--- config.mk ---
export PLATFORM = ihp-sg13g2
export DESIGN_NAME = mmio_uart_tx
export DESIGN_NICKNAME = d
export VERILOG_FILES = /design/src/rtl/mmio_pkg.sv /design/src/rtl/sync_fifo.sv /design/src/rtl/mmio_uart_tx.sv
export SDC_FILE = /design/constraint.sdc
export NUM_CORES = 1
export LEC_CHECK = 0
export BUFFER_PORTS_ARGS = -buffer_cell sg13g2_buf_2
export CAP_MARGIN = 10
export CORE_MARGIN = 20
export CORE_UTILIZATION = 40
export DETAILED_ROUTE_END_ITERATION = 8
export PLACE_DENSITY_LB_ADDON = 0.15
export SLEW_MARGIN = 20
export SYNTH_ARGS = -nofsm -noshare
export SYNTH_HDL_FRONTEND = slang
export SYNTH_HIERARCHICAL = 1
export SYNTH_SLANG_ARGS = --single-unit
export TNS_END_PERCENT = 1
--- constraint.sdc ---
create_clock -name clk -period 3.19 [get_ports clk]
set_clock_uncertainty 0.2 [all_clocks]
set_input_delay 0.957 -clock clk [delete_from_list [all_inputs] [get_ports clk]]
set_output_delay 0.957 -clock clk [all_outputs]
set_load 0.01 [all_outputs]
--- src/rtl/mmio_pkg.sv ---
`default_nettype none
// ============================================================================
// Module      : mmio_pkg
// Description : Shared definitions for the memory-mapped UART transmitter:
//               register offsets (data_addr[3:2]), STATUS bit positions and
//               the transmit FSM state encoding.
// Revision    : 1.0 - initial release
// ============================================================================
package mmio_pkg;

    // Register offsets, indexed by data_addr[3:2]
    localparam logic [1:0] REG_TXDATA = 2'd0;
    localparam logic [1:0] REG_STATUS = 2'd1;
    localparam logic [1:0] REG_DIV    = 2'd2;
    localparam logic [1:0] REG_RSVD   = 2'd3;

    // STATUS register bit positions
    localparam int STAT_FULL    = 0;
    localparam int STAT_BUSY    = 1;
    localparam int STAT_EMPTY   = 2;
    localparam int STAT_OVF     = 3;
    localparam int STAT_CNT_LSB = 8;

    // Transmit FSM states
    typedef enum logic [1:0] {
        TX_IDLE  = 2'd0,
        TX_START = 2'd1,
        TX_DATA  = 2'd2,
        TX_STOP  = 2'd3
    } uart_tx_state_t;

endpackage
`default_nettype wire

--- src/rtl/sync_fifo.sv ---
`default_nettype none
// ============================================================================
// Module      : sync_fifo
// Description : Single-clock FIFO, 2**AW entries of WIDTH bits, first-word
//               fall-through read (o_data shows the head entry).
//               A push while full and a pop while empty are ignored; a push
//               is judged against the fullness before the edge, so a
//               simultaneous pop never makes room for it.
// Ports       : clk, rst (sync, active high), push, pop, i_data, o_data,
//               full, empty, count (AW+1 bits)
// Revision    : 1.0 - initial release
// ============================================================================
module sync_fifo #(
    parameter int WIDTH = 8,
    parameter int AW    = 3
) (
    input  logic             clk,
    input  logic             rst,
    input  logic             push,
    input  logic             pop,
    input  logic [WIDTH-1:0] i_data,
    output logic [WIDTH-1:0] o_data,
    output logic             full,
    output logic             empty,
    output logic [AW:0]      count
);

    localparam int        c_DEPTH = 1 << AW;
    localparam logic [AW:0] c_FULL = (AW + 1)'(c_DEPTH);

    logic [WIDTH-1:0] r_mem [c_DEPTH];
    logic [AW-1:0]    r_wr_ptr;
    logic [AW-1:0]    r_rd_ptr;
    logic [AW:0]      r_count;
    logic             w_do_push;
    logic             w_do_pop;

    assign full      = (r_count == c_FULL);
    assign empty     = (r_count == '0);
    assign count     = r_count;
    assign o_data    = r_mem[r_rd_ptr];
    assign w_do_push = push && !full;
    assign w_do_pop  = pop && !empty;

    // Storage carries no reset; validity is tracked by the count.
    always_ff @(posedge clk) begin
        if (w_do_push) begin
            r_mem[r_wr_ptr] <= i_data;
        end
    end

    always_ff @(posedge clk) begin
        if (rst) begin
            r_wr_ptr <= '0;
            r_rd_ptr <= '0;
            r_count  <= '0;
        end else begin
            if (w_do_push) begin
                r_wr_ptr <= r_wr_ptr + 1'b1;
            end
            if (w_do_pop) begin
                r_rd_ptr <= r_rd_ptr + 1'b1;
            end
            case ({w_do_push, w_do_pop})
                2'b10:   r_count <= r_count + 1'b1;
                2'b01:   r_count <= r_count - 1'b1;
                default: r_count <= r_count;
            endcase
        end
    end

endmodule
`default_nettype wire

--- src/rtl/mmio_uart_tx.sv ---
`default_nettype none
// ============================================================================
// Module      : mmio_uart_tx
// Description : Memory-mapped 8N1 UART transmitter on the CPU data port.
//               16-byte window at BASE_ADDR: TXDATA (push), STATUS (full,
//               busy, empty, overflow W1C, count), DIV (clocks per bit).
//               Reads are combinational so a load completes in its cycle.
// Config      : MMIO_UART_TX_FIFO_EN defined  -> sync_fifo of 2**FIFO_AW
//               entries; undefined -> single holding register.
// Ports       : clk, rst (sync, active high)
//               data_addr, data_wr, data_wr_en  - CPU store/load request
//               data_rd, hit                    - combinational response
//               tx                              - serial output, idles high
// Revision    : 1.0 - initial release
// ============================================================================
module mmio_uart_tx
    import mmio_pkg::*;
#(
    parameter logic [31:0] BASE_ADDR = 32'h1000_0000,
    parameter logic [15:0] DIV_RESET = 16'd868,
    parameter int          FIFO_AW   = 3
) (
    input  logic        clk,
    input  logic        rst,
    input  logic [31:0] data_addr,
    input  logic [31:0] data_wr,
    input  logic [3:0]  data_wr_en,
    output logic [31:0] data_rd,
    output logic        hit,
    output logic        tx
);

    // ------------------------------------------------------------------
    // Address decode
    // ------------------------------------------------------------------
    logic       w_hit;
    logic       w_wr;
    logic [1:0] w_off;
    logic       w_push_req;
    logic       w_ovf_clr;
    logic       w_unused;

    assign w_hit      = (data_addr[31:4] == BASE_ADDR[31:4]);
    assign w_off      = data_addr[3:2];
    assign w_wr       = w_hit && (data_wr_en != 4'b0000);
    assign w_push_req = w_wr && (w_off == REG_TXDATA) && data_wr_en[0];
    assign w_ovf_clr  = w_wr && (w_off == REG_STATUS) && data_wr_en[0]
                        && data_wr[STAT_OVF];
    assign hit        = w_hit;
    assign w_unused   = &{1'b0, data_addr[1:0], data_wr[31:16]};

    // ------------------------------------------------------------------
    // Transmit queue
    // ------------------------------------------------------------------
    logic               w_pop;
    logic               w_full;
    logic               w_empty;
    logic [FIFO_AW:0]   w_count;
    logic [7:0]         w_fifo_data;

`ifdef MMIO_UART_TX_FIFO_EN
    sync_fifo #(
        .WIDTH (8),
        .AW    (FIFO_AW)
    ) u_fifo (
        .clk    (clk),
        .rst    (rst),
        .push   (w_push_req),
        .pop    (w_pop),
        .i_data (data_wr[7:0]),
        .o_data (w_fifo_data),
        .full   (w_full),
        .empty  (w_empty),
        .count  (w_count)
    );
`else
    logic       r_hold_valid;
    logic [7:0] r_hold_data;

    // Push is only taken when the register was empty before the edge, so a
    // same-cycle pop of a full holding register still drops the push.
    always_ff @(posedge clk) begin
        if (rst) begin
            r_hold_valid <= 1'b0;
        end else begin
            if (w_pop) begin
                r_hold_valid <= 1'b0;
            end
            if (w_push_req && !r_hold_valid) begin
                r_hold_valid <= 1'b1;
            end
        end
    end

    always_ff @(posedge clk) begin
        if (w_push_req && !r_hold_valid) begin
            r_hold_data <= data_wr[7:0];
        end
    end

    assign w_full      = r_hold_valid;
    assign w_empty     = !r_hold_valid;
    assign w_count     = {{FIFO_AW{1'b0}}, r_hold_valid};
    assign w_fifo_data = r_hold_data;
`endif

    // ------------------------------------------------------------------
    // Control registers
    // ------------------------------------------------------------------
    logic [15:0] r_div;
    logic        r_ovf;

    always_ff @(posedge clk) begin
        if (rst) begin
            r_div <= DIV_RESET;
            r_ovf <= 1'b0;
        end else begin
            if (w_wr && (w_off == REG_DIV)) begin
                if (data_wr_en[0]) r_div[7:0]  <= data_wr[7:0];
                if (data_wr_en[1]) r_div[15:8] <= data_wr[15:8];
            end
            // A dropped push wins over a simultaneous clear.
            if (w_push_req && w_full) begin
                r_ovf <= 1'b1;
            end else if (w_ovf_clr) begin
                r_ovf <= 1'b0;
            end
        end
    end

    // ------------------------------------------------------------------
    // Transmit FSM
    // ------------------------------------------------------------------
    uart_tx_state_t r_state;
    uart_tx_state_t w_state_next;
    logic [15:0]    r_baud;
    logic [15:0]    w_baud_next;
    logic [2:0]     r_bit;
    logic [2:0]     w_bit_next;
    logic [7:0]     r_shift;
    logic [7:0]     w_shift_next;
    logic [15:0]    r_divq;
    logic [15:0]    w_divq_next;
    logic           r_tx;
    logic           w_tx_next;
    logic [15:0]    w_div_eff;
    logic           w_baud_done;

    // A stored divisor of 0 behaves as 1 clock per bit.
    assign w_div_eff   = (r_div == 16'd0) ? 16'd1 : r_div;
    assign w_baud_done = (r_baud == (r_divq - 16'd1));

    always_ff @(posedge clk) begin
        if (rst) begin
            r_state <= TX_IDLE;
            r_baud  <= '0;
            r_bit   <= '0;
            r_shift <= '0;
            r_divq  <= 16'd1;
            r_tx    <= 1'b1;
        end else begin
            r_state <= w_state_next;
            r_baud  <= w_baud_next;
            r_bit   <= w_bit_next;
            r_shift <= w_shift_next;
            r_divq  <= w_divq_next;
            r_tx    <= w_tx_next;
        end
    end

    always_comb begin
        w_state_next = r_state;
        w_baud_next  = r_baud;
        w_bit_next   = r_bit;
        w_shift_next = r_shift;
        w_divq_next  = r_divq;
        w_pop        = 1'b0;

        case (r_state)
            TX_IDLE: begin
                if (!w_empty) begin
                    w_pop        = 1'b1;
                    w_shift_next = w_fifo_data;
                    w_divq_next  = w_div_eff;
                    w_baud_next  = '0;
                    w_state_next = TX_START;
                end
            end
            TX_START: begin
                if (w_baud_done) begin
                    w_baud_next  = '0;
                    w_bit_next   = '0;
                    w_state_next = TX_DATA;
                end else begin
                    w_baud_next = r_baud + 16'd1;
                end
            end
            TX_DATA: begin
                if (w_baud_done) begin
                    w_baud_next  = '0;
                    w_shift_next = {1'b0, r_shift[7:1]};
                    w_bit_next   = r_bit + 3'd1;
                    if (r_bit == 3'd7) begin
                        w_state_next = TX_STOP;
                    end
                end else begin
                    w_baud_next = r_baud + 16'd1;
                end
            end
            TX_STOP: begin
                if (w_baud_done) begin
                    w_baud_next = '0;
                    // Chain straight into the next start bit when data waits.
                    if (!w_empty) begin
                        w_pop        = 1'b1;
                        w_shift_next = w_fifo_data;
                        w_divq_next  = w_div_eff;
                        w_state_next = TX_START;
                    end else begin
                        w_state_next = TX_IDLE;
                    end
                end else begin
                    w_baud_next = r_baud + 16'd1;
                end
            end
            default: begin
                w_state_next = TX_IDLE;
            end
        endcase

        // Registered line level derived from the state being entered.
        case (w_state_next)
            TX_START: w_tx_next = 1'b0;
            TX_DATA:  w_tx_next = w_shift_next[0];
            default:  w_tx_next = 1'b1;
        endcase
    end

    assign tx = r_tx;

    // ------------------------------------------------------------------
    // Read mux
    // ------------------------------------------------------------------
    logic [31:0] w_status;

    assign w_status = {16'b0, 8'(w_count), 4'b0, r_ovf, w_empty,
                       (r_state != TX_IDLE), w_full};

    always_comb begin
        data_rd = 32'd0;
        if (w_hit) begin
            case (w_off)
                REG_STATUS: data_rd = w_status;
                REG_DIV:    data_rd = {16'b0, r_div};
                default:    data_rd = 32'd0;
            endcase
        end
    end

endmodule
`default_nettype wire
== Yosys cells after proc, flatten, opt, wreduce, memory -nomap -nowiden ==
Index checks and enable logic that the tools add are counted.
W data, S select, Z words.
Word-level totals
  bits in registers: 72
Operators by class
  eq/ne operators: 14
  reduce and logical (&&, ||, !) cells: 26
  add/sub/neg operators: 3
  mux-type cells: 31
Operators with widths (number)
  $mux W16: 6
  $pmux W16 S2: 3
  $eq A28 B25 Y1 const B: 1
  $mux W8: 3
  $pmux W8 S3: 1
  $add A16 B1 Y16 const B: 1
  $eq A16 B16 Y1: 1
  $logic_not A16 Y1: 1
  $sub A16 B1 Y16 const B: 1
  $mux W2: 5
  $reduce_bool A2 Y1: 5
  $logic_and A1 B1 Y1: 9
  $eq A2 B2 Y1 const B: 4
  $ne A2 B2 Y1 const B: 4
  $pmux W2 S4: 1
  $mux W1: 7
  $eq A2 B1 Y1 const B: 3
  $mux W3: 2
  $pmux W3 S2: 1
  $reduce_and A2 Y1: 3
  $reduce_and A3 Y1: 2
  $logic_not A2 Y1: 2
  $pmux W1 S2: 2
  $reduce_bool A4 Y1: 1
  5 further kinds: 5

== Longest topological paths before layout ==
Gate-level depths: netlist of run 1.
  word-level depth: 7
  gate-level depth with buffers: 13

== Worst setup path before layout of run 1 ==
Ideal clock, no wire load.
  path type: input to output
  start point: in data_addr[6]
  end point: out data_rd[15]
  setup slack: 0.037 ns
  stages: 7
  arrival: 1.996 ns
  cell sequence: nor4_1 nand4_1 nor2_1 and2_1 buf_2 buf_1 and2_1
Between the ends
  word-level cells in the longest chain between the ends: 2
Ends and longest elaborated chain
  start: declaration: line mmio_uart_tx.sv:25  | input logic [31:0] data_addr,
  $eq A28 B25 Y1: line mmio_uart_tx.sv:43  | assign w_hit = (data_addr[31:4] == BASE_ADDR[31:4]);
  named net hit: line mmio_uart_tx.sv:29  | output logic hit,
  $mux W16: line mmio_uart_tx.sv:251  | if (w_hit) begin
  end: declaration: line mmio_uart_tx.sv:28  | output logic [31:0] data_rd,
The timed path passes the listed nets, and every way through them passes these cells.

== Worst setup path after layout of run 1 ==
  start point: in data_addr[4]
  end point: out data_rd[11]
Between the ends
  word-level cells in the longest chain between the ends: 2
Ends and longest elaborated chain (line)
  $eq A28 B25 Y1: mmio_uart_tx.sv:43
  $mux W16: mmio_uart_tx.sv:251
No other way between the ends.

==> impl_metrics.tcl, run 1 <==
set metrics [dict create \
    run_status "finished with violations" \
    violations "fanout limit" \
    syn_area_per_cell_um2 14.9 \
    grt_pass1_vias 4240 \
    yosysWarnings 3 \
    place_hpwl_um 13300 \
    synth_cells 561 \
    grt_util_metal3_pct 11.7 \
    root_buffer "buf_8" \
    place_inst 696 \
    grtUsageTotal_pct 6.91 \
    worstPathRequired_ns 2.03 \
    yosysTopAreaCell "dfrbpq_1" \
    cts_buffers 17 \
    overflow 0 \
    setup_viol 0 \
    htreeDepth 4 \
    power_density_mw_per_mm2 234 \
    cts.clk_slew.worst_paths_ns 0.03 \
    antennaDiodeCount 0 \
    drive_gt1_share_pct 13.5 \
    grt_max_degree 17 \
    slew_viol_final 0 \
    place.gp.congestion 0.618 \
    min_period_ns 3.06 \
    fin_setup_tns_ns 0 \
    worst-path-max-fanout 8 \
    cap_viol_max_count 0 \
    ios 104 \
    worst_pin_slew_ns 0.426 \
    fin_nets 785 \
    synthesis.area_mm2 0.00837 \
    ys.flop_type "dfrbpq_1" \
    max_freq_mhz 327 \
    totalPowerFinal_w 0.00234 \
    use_metal4_pct 0.0133 \
    cts_hold_buf 0 \
    end_kind "output port" \
    placementRows 37 \
    setup_ws_ns 0.131 \
    comb_power_share_pct 2.3 \
    die_h_um 185 \
    ys_ff_latch 72 \
    routedWlPerCell_um 23.3 \
    ys_top_cells_by_area "dfrbpq_1 42%, nand2_1 5.9%, a21oi_1 4.9%, nand3_1 4.1%, and2_1 3.0%" \
    ant_nets 0 \
    dr_total_vias 4172 \
    clkPwrFrac_pct 46.1 \
    hold_violations 0 \
    die_area_mm2 0.0341 \
    cts_tree "built" \
    rsz0062_at_grt "false" \
    grt_pass1_wl_um 27100 \
    power_leakage_nw 679 \
    worstSetupStartpointType "primary input" \
    clock_latency_ns 0.29 \
    final_cells 721 \
    place_area_mm2 0.00923 \
    drc_errors 0 \
    core_area_mm2 0.0201 \
    holdPathStages 2 \
    drtIter0Drc 200 \
    routed_wl_um 16800 \
    start_util_pct 41.5 \
    clock-sinks 72 \
    netSwitchingFraction_pct 15.2 \
    arrival_ns 1.90 \
    busiest_layer "Metal2" \
    seqPwrFrac_pct 51.6 \
    path_class "in2out" \
    syn_to_final_growth_pct 19.8 \
    r2r.worst_path.cells 11 \
    antenna_found_initial 0 \
    p_sw_w 0.000357 \
    drv_fanout 1 \
    port_buffers 67 \
    hold_path.class "reg2reg" \
    netlist_top_cells_count "72 x dfrbpq_1, 68 x nand2_1, 45 x a21oi_1" \
    synth.distinct_cells 38 \
    synth_top_area_share_pct 42.2 \
    viasPerCell 5.79 \
    use_metal2_pct 16.5 \
    ys_seq_area_share_pct 42.2 \
    dr.pass1.iters 4 \
    clockBufferDepth 2 \
    final_cell_area_mm2 0.0100 \
    tap_cells 0 \
    min_period_over_period_pct 95.9 \
    internal_power_w 0.00199 \
    ir_drop_v 0.00609 \
    relSlewSlack_pct 83.0 \
    post-place-ws_ns 0.0510 \
    die_w_um 185 \
    synth_most_common_cell "dfrbpq_1" \
]
through the flow:
stage / hold WS, ns / utilization, %
after floorplan: 0.0797 / -
after global placement: 0.104 / 45.8
after CTS: 0.112 / 49.8
after global routing: 0.121 / 49.8
final: 0.111 / 49.8
after detailed placement: 0.105 / 45.8
worst max-delay path, stage by stage:
cell	delay (ns)
buf_2	0.06
nor4_1	0.17
nand4_1	0.15
nor2_1	0.10
and2_2	0.17
buf_2	0.12
and2_1	0.09
buf_2	0.08
layout by cell type (no fill, tap or decap), drive strengths merged:
cell      n
xnor2    11
nor3     29
and4      3
or2       5
and2     28
o21ai    19
xor2      9
inv      24
and3      5
dfrbpq   72
a221oi   11
a22oi    10
nand2    68
buf     121
nor4     22
tielo    16
mux2     10
nand4     9
nand3b    4
nor2     30
a21oi    46
a21o      7
nor2b    21
nand2b   24
or3       5
or4       2
tiehi    72
nand3    38
worst paths after layout:
check,from,end,slack [ns]
worst min-delay path,r_hold_data[7],r_shift[7],0.11
worst min register to register,r_hold_data[7],r_shift[7],0.11
worst max-delay path,data_addr[4],data_rd[11],0.13
worst max register to register,r_divq[0],r_divq[8],0.59
cell type report:
cell class / count / area (µm²)
clock inverter: 8 / 43.5
multi-input combinational: 416 / 4100
timing repair buffer: 104 / 878
tie: 88 / 639
inverter: 16 / 88.9
fill: 1191 / 10100
clock buffer: 17 / 749
sequential: 72 / 3530
power groups by stage:
stage | Clock (W) | Sequential, W | Combinational (W)
4_1_cts | 0.00110 | 0.00121 | 0.0000520
2_1_floorplan | 0 | 0.00122 | 0.0000310
6_report | 0.00108 | 0.00121 | 0.0000544
3_5_place_dp | 0 | 0.00122 | 0.0000519
3_3_place_gp | 0 | 0.00122 | 0.0000513
5_1_grt | 0.00114 | 0.00121 | 0.0000616
routing by layer:
layer	vias to the layer above	wire length (µm)
Metal1	2213	-
Metal2	1874	8370
Metal3	85	7880
Metal4	0	546
Metal5	-	0
what timing repair did:
item                       CTS  global route
setup buffers                0             0
setup endpoints to repair    0             6
gates resized for setup      0             1
sequential cells by signal, indices dropped and copies added, names as in the netlist:
register	count
r_baud	16
r_bit	3
r_div	16
r_divq	16
r_hold_data	8
r_hold_valid	1
r_ovf	1
r_shift	8
r_state	2
tx	1
logic make-up after synthesis:
group,count (synthesis),share of synthesized area (%)
AO/OA/AOI/OAI,93,11.4
XOR/XNOR,20,3.47
buffers and inverters,71,8.72
flip-flops,72,42.2
multiplexers,10,2.17
other,2,0.174
AND/OR/NAND/NOR,293,31.9
Note: power is estimated with default switching activity, not from simulation.
==> run 2: changes to the inputs <==
--- a/config.mk
+++ b/config.mk
@@ -10,6 +10,7 @@
 export CORE_MARGIN = 20
 export CORE_UTILIZATION = 40
 export DETAILED_ROUTE_END_ITERATION = 8
+export MAX_ROUTING_LAYER = Metal4
 export PLACE_DENSITY_LB_ADDON = 0.15
 export SLEW_MARGIN = 20
 export SYNTH_ARGS = -nofsm -noshare
==> run 2 against run 1 <==
  * The run still ends with fanout limit unresolved
  * Highest routed layer unchanged
  * Hold slack got worse by 0.0048 ns
  * Final cell count unchanged
  * Setup slack improved by 0.0014 ns
  * Critical endpoint unchanged
  * Total power about the same
  * Clock-buffer cell count unchanged
  * First-iteration DRC count increased by 19%
  * Final area unchanged
  * Utilization unchanged
  * Global-route usage increased by 2.7 points
  * Die area unchanged
  * Largest power group unchanged
==> impl_metrics.tcl, run 2 (synthesis results as in run 1) <==
set metrics [dict create \
    run_status "finished with violations" \
    violations "fanout limit" \
    path_class "in2out" \
    r2r_setup_slack_ns 0.60 \
    critPathTopFamily "simple AND/OR/NAND/NOR gates" \
    dr.pass1.iters 4 \
    cts.clk_slew.worst_paths_ns 0.03 \
    clock-sinks 72 \
    hold_path.class "reg2reg" \
    min_period_ns 3.06 \
    post-place-ws_ns 0.0510 \
    die_h_um 185 \
    arrival_ns 1.90 \
    power_density_mw_per_mm2 234 \
    place_hpwl_um 13300 \
    final_cell_mix "72 x dfrbpq_1, 72 x tiehi, 68 x nand2_1, 68 x buf_2, 45 x a21oi_1" \
    drc_errors 0 \
    viasPerCell 5.81 \
    placementRows 37 \
    die_area_mm2 0.0341 \
    power_leakage_nw 679 \
    worst_path_max_delay_cell "nor4_1" \
    tap_cells 0 \
    min_period_over_period_pct 95.8 \
    root_buffer "buf_8" \
    ios 104 \
    r2r_start "r_divq[1]" \
    cpMostUsedCell "buf_2" \
    grt_max_degree 17 \
    grt_pass1_vias 4272 \
    worst_pin_slew_ns 0.425 \
    post-cts-setup-buffers 0 \
    critPathBufInv 3 \
    syn_to_final_growth_pct 19.8 \
    antenna_found_initial 0 \
    antennaDiodeCount 0 \
    cts_buffers 17 \
    worst-path-max-fanout 8 \
    worstPathRequired_ns 2.03 \
    end_kind "output port" \
    die_w_um 185 \
    setup_viol 0 \
    fin_nets 785 \
    fin_setup_tns_ns 0 \
    drtIter0Drc 237 \
    grtUsageTotal_pct 9.61 \
    ir_drop_v 0.00609 \
    clockBufferDepth 2 \
    start_util_pct 41.5 \
    grt_pass1_wl_um 27100 \
    r2r.worst_path.cells 11 \
    dr_total_vias 4188 \
    slew_viol_final 0 \
    min_from "r_hold_data[7]" \
    overflow 0 \
    worstPathCellList "buf_2, nor4_1, nand4_1, nor2_1, and2_2, buf_2, and2_1, buf_2" \
    r2r-end "r_divq[9]" \
    cap_viol_max_count 0 \
    worstSetupStartpointType "primary input" \
    port_buffers 67 \
    ant_nets 0 \
    max_freq_mhz 327 \
    slowest_delay_ns 0.17 \
    regArea_mm2 0.00353 \
    n_fill_cell 1191 \
    drv_fanout 1 \
    hold_violations 0 \
    clock_latency_ns 0.29 \
    relSlewSlack_pct 83.1 \
    holdPathEnd "r_shift[7]" \
    setup_ws_ns 0.133 \
    core_area_mm2 0.0201 \
    place.gp.congestion 0.778 \
    routed_wl_um 16800 \
    holdPathStages 2 \
    rsz0062_at_grt "false" \
    drive_gt1_share_pct 13.5 \
    reg_top3 "r_baud x16, r_div x16, r_divq x16" \
    htreeDepth 4 \
    routedWlPerCell_um 23.3 \
    multi_input_area_mm2 0.00410 \
    cts_tree "built" \
]
run 2: cell counts in the layout (fill, tap and decap cells not counted):
No cell type changed its count.
run 2: worst min-delay path, stage by stage, from the launching register on:
cell and delay (ns):
dfrbpq_1 0.18, nand3_1 0.05, nand2b_1 0.05
run 2: power breakdown:
part | switching (W) | internal [W]
sequential | 0.00000000000130 | 0.00121
clock | 0.000322 | 0.000757
combinational | 0.0000350 | 0.0000194
run 2: layout make-up:
class / count / area share, %
clock buffers: 17 / 7.48
clock inverters: 8 / 0.434
inverters: 16 / 0.887
multi-input cells: 416 / 40.9
flip-flops and latches: 72 / 35.2
tie cells: 88 / 6.37
repair buffers: 104 / 8.76
run 2: stage by stage:
stage               utilization, %  cells  hold WS, ns  power (W)  area, µm²
finish                        49.8    721        0.106    0.00234      10000
global route                  49.8    721        0.120    0.00241      10000
global placement              45.8    696        0.104    0.00127       9230
detailed placement            45.8    696        0.105    0.00127       9230
floorplan                        -    647       0.0797    0.00125       8990
CTS                           49.8    721        0.112    0.00236      10000
run 2: how the worst max path moves through the flow:
| stage | startpoint | to | cells past startpoint |
|---|---|---|---|
| 2_1_floorplan | data_addr[6] | data_rd[15] | 7 |
| 3_3_place_gp | data_addr[9] | data_rd[11] | 8 |
| 3_5_place_dp | data_addr[4] | data_rd[12] | 8 |
| 4_1_cts | data_addr[4] | data_rd[12] | 8 |
| 5_1_grt | data_addr[4] | data_rd[12] | 8 |
| 6_report | data_addr[4] | data_rd[11] | 8 |
run 2: layer usage:
metal | vias to the layer above | GRT usage, % | share of wire (%) | routed length [µm]
Metal1 | 2213 | - | - | -
Metal5 | - | - | 0 | 0
Metal3 | 82 | 11.6 | 47 | 7890
Metal2 | 1893 | 16.6 | 50 | 8490
Metal4 | 0 | 0.0133 | 2.6 | 437
run 2: timing repair:
item                       4_1_cts  5_1_grt
setup endpoints to repair        0        6
gates resized for setup          0        1
hold buffers                     0        0
==> run 3: changes to the inputs <==
--- a/config.mk
+++ b/config.mk
@@ -7,6 +7,7 @@
 export LEC_CHECK = 0
 export BUFFER_PORTS_ARGS = -buffer_cell sg13g2_buf_2
 export CAP_MARGIN = 10
+export CORE_ASPECT_RATIO = 2
 export CORE_MARGIN = 20
 export CORE_UTILIZATION = 40
 export DETAILED_ROUTE_END_ITERATION = 8
==> constraint.sdc (replaced) <==
create_clock -name clk -period 2.93 [get_ports clk]
set_clock_uncertainty 0.2 [all_clocks]
set_input_delay 0.879 -clock clk [delete_from_list [all_inputs] [get_ports clk]]
set_output_delay 0.879 -clock clk [all_outputs]
set_load 0.01 [all_outputs]
==> run 3 against run 2 <==
  * Global-route usage is 0.62 points higher
  * Via count is 1.7% higher
  * The run still ends with fanout limit unresolved
  * Largest power group unchanged
  * Wire length is 5.7% higher
  * Die area is 2.1% higher
  * Sequential cell count stayed put
  * Register-to-register slack worse by 0.21 ns
  * Final area is 0.67% higher
  * Utilization is 0.27 points lower
==> impl_metrics.tcl, run 3 (synthesis results as in run 1) <==
set metrics [dict create \
    rsz0062_at_grt "false" \
    power_leakage_nw 693 \
    place_hpwl_um 14400 \
    tap_cells 0 \
    ant_nets 0 \
    setup_ws_ns 0.0881 \
    slowest_delay_ns 0.18 \
    max_freq_mhz 352 \
    clockBufferDepth 2 \
    clock_latency_ns 0.29 \
    routed_wl_um 17800 \
    critPathTopFamily "simple AND/OR/NAND/NOR gates" \
    overflow 0 \
    placementRows 53 \
    post_cts_resize_count 0 \
    cpMostUsedCell "buf_2" \
    antennaDiodeCount 0 \
    cap_viol_max_count 0 \
    worst_path_max_delay_cell "nand4_1" \
    min_period_ns 2.84 \
    cts_tree "built" \
    worstPathRequired_ns 1.85 \
    violations "fanout limit" \
    dr.pass1.iters 4 \
    post-cts-setup-buffers 0 \
    slew_viol_final 0 \
    place.gp.congestion 0.781 \
    die_w_um 142 \
    min_period_over_period_pct 97.0 \
    port_buffers 67 \
    cts.clk_slew.worst_paths_ns 0.03 \
    setup_viol 0 \
    ios 104 \
    run_status "finished with violations" \
    viasPerCell 5.88 \
    fin_nets 789 \
    end_kind "output port" \
    start_util_pct 41.0 \
    relSlewSlack_pct 84.0 \
    syn_to_final_growth_pct 20.6 \
    grt_max_degree 17 \
    dr_total_vias 4260 \
    drive_gt1_share_pct 13.9 \
    dr_wl_metal3_um 6920 \
    worstPathCellList "buf_2, inv_1, nor4_1, nand4_1, nor2_2, and2_2, buf_8, and2_1, buf_2" \
    drtIter0Drc 314 \
    drv_fanout 1 \
    drt-metal2-wl_um 9850 \
    critPathBufInv 4 \
    htreeDepth 4 \
    ir_drop_v 0.00445 \
    routed.top_layer "Metal4" \
    reg_top3 "r_baud x16, r_div x16, r_divq x16" \
    drc_errors 0 \
    clock-sinks 72 \
    final_cell_mix "72 x dfrbpq_1, 72 x tiehi, 69 x buf_2" \
    wl_metal4_um 1000 \
    grt_pass1_vias 4155 \
    cts_buffers 17 \
    core_area_mm2 0.0204 \
    cts_hold_buf 0 \
    root_buffer "buf_8" \
    grtUsageTotal_pct 10.2 \
    worst_pin_slew_ns 0.402 \
    routedWlPerCell_um 24.5 \
    hold_path.class "reg2reg" \
    worst-path-max-fanout 6 \
    post-place-ws_ns 0.0226 \
    arrival_ns 1.76 \
    path_class "in2out" \
    die_area_mm2 0.0348 \
    die_h_um 245 \
    hold_violations 0 \
    worstSetupStartpointType "primary input" \
    grt_pass1_wl_um 28000 \
    antenna_found_initial 0 \
    n_fill_cell 1197 \
    fin_setup_tns_ns 0 \
    power_density_mw_per_mm2 252 \
]
==> run 3: metrics by stage <==
stage	utilization [%]	instance area [µm²]	hold slack, ns	total power [W]	instances
floorplan	-	8990	0.0797	0.00136	647
global placement	45.5	9270	0.107	0.00138	700
detailed placement	45.5	9270	0.111	0.00139	700
CTS	49.3	10100	0.120	0.00256	725
global route	49.5	10100	0.139	0.00261	725
finish	49.5	10100	0.115	0.00254	725
==> run 3: report_power, final <==
| part | internal [W] | total (W) | switching [W] |
|---|---|---|---|
| combinational | 0.0000215 | 0.0000601 | 0.0000386 |
| sequential | 0.00132 | 0.00132 | 0.00000000000154 |
| clock | 0.000824 | 0.00117 | 0.000343 |
| total | 0.00216 | 0.00254 | 0.000382 |
==> run 3: routing by layer <==
metal | vias to the layer above | GRT usage, %
Metal5 | - | -
Metal4 | 0 | 0.268
Metal3 | 145 | 9.87
Metal2 | 1896 | 20.7
Metal1 | 2219 | -
==> run 3: cell type report <==
| class | instances | area (µm²) | area share [%] |
|---|---|---|---|
| multi-input combinational | 416 | 4100 | 40.6 |
| sequential | 72 | 3530 | 35.0 |
| timing repair buffer | 108 | 942 | 9.33 |
| clock buffer | 17 | 749 | 7.43 |
| tie | 88 | 639 | 6.33 |
| inverter | 16 | 88.9 | 0.881 |
| clock inverter | 8 | 43.5 | 0.432 |
==> run 3: tightest hold or removal path: stages, from the launching register on <==
cell and delay (ns):
dfrbpq_1 0.18, nand3_1 0.05, nand2b_1 0.05
==> run 3: path summary, 6_finish.rpt <==
path / to / slack (ns) / depth (start not counted) / startpoint
max: data_rd[4] / 0.09 / 9 / data_addr[28]
min reg2reg: r_shift[7] / 0.11 / 2 / r_hold_data[7]
min: r_shift[7] / 0.11 / 2 / r_hold_data[7]
max reg2reg: r_baud[9] / 0.39 / 9 / r_divq[0]
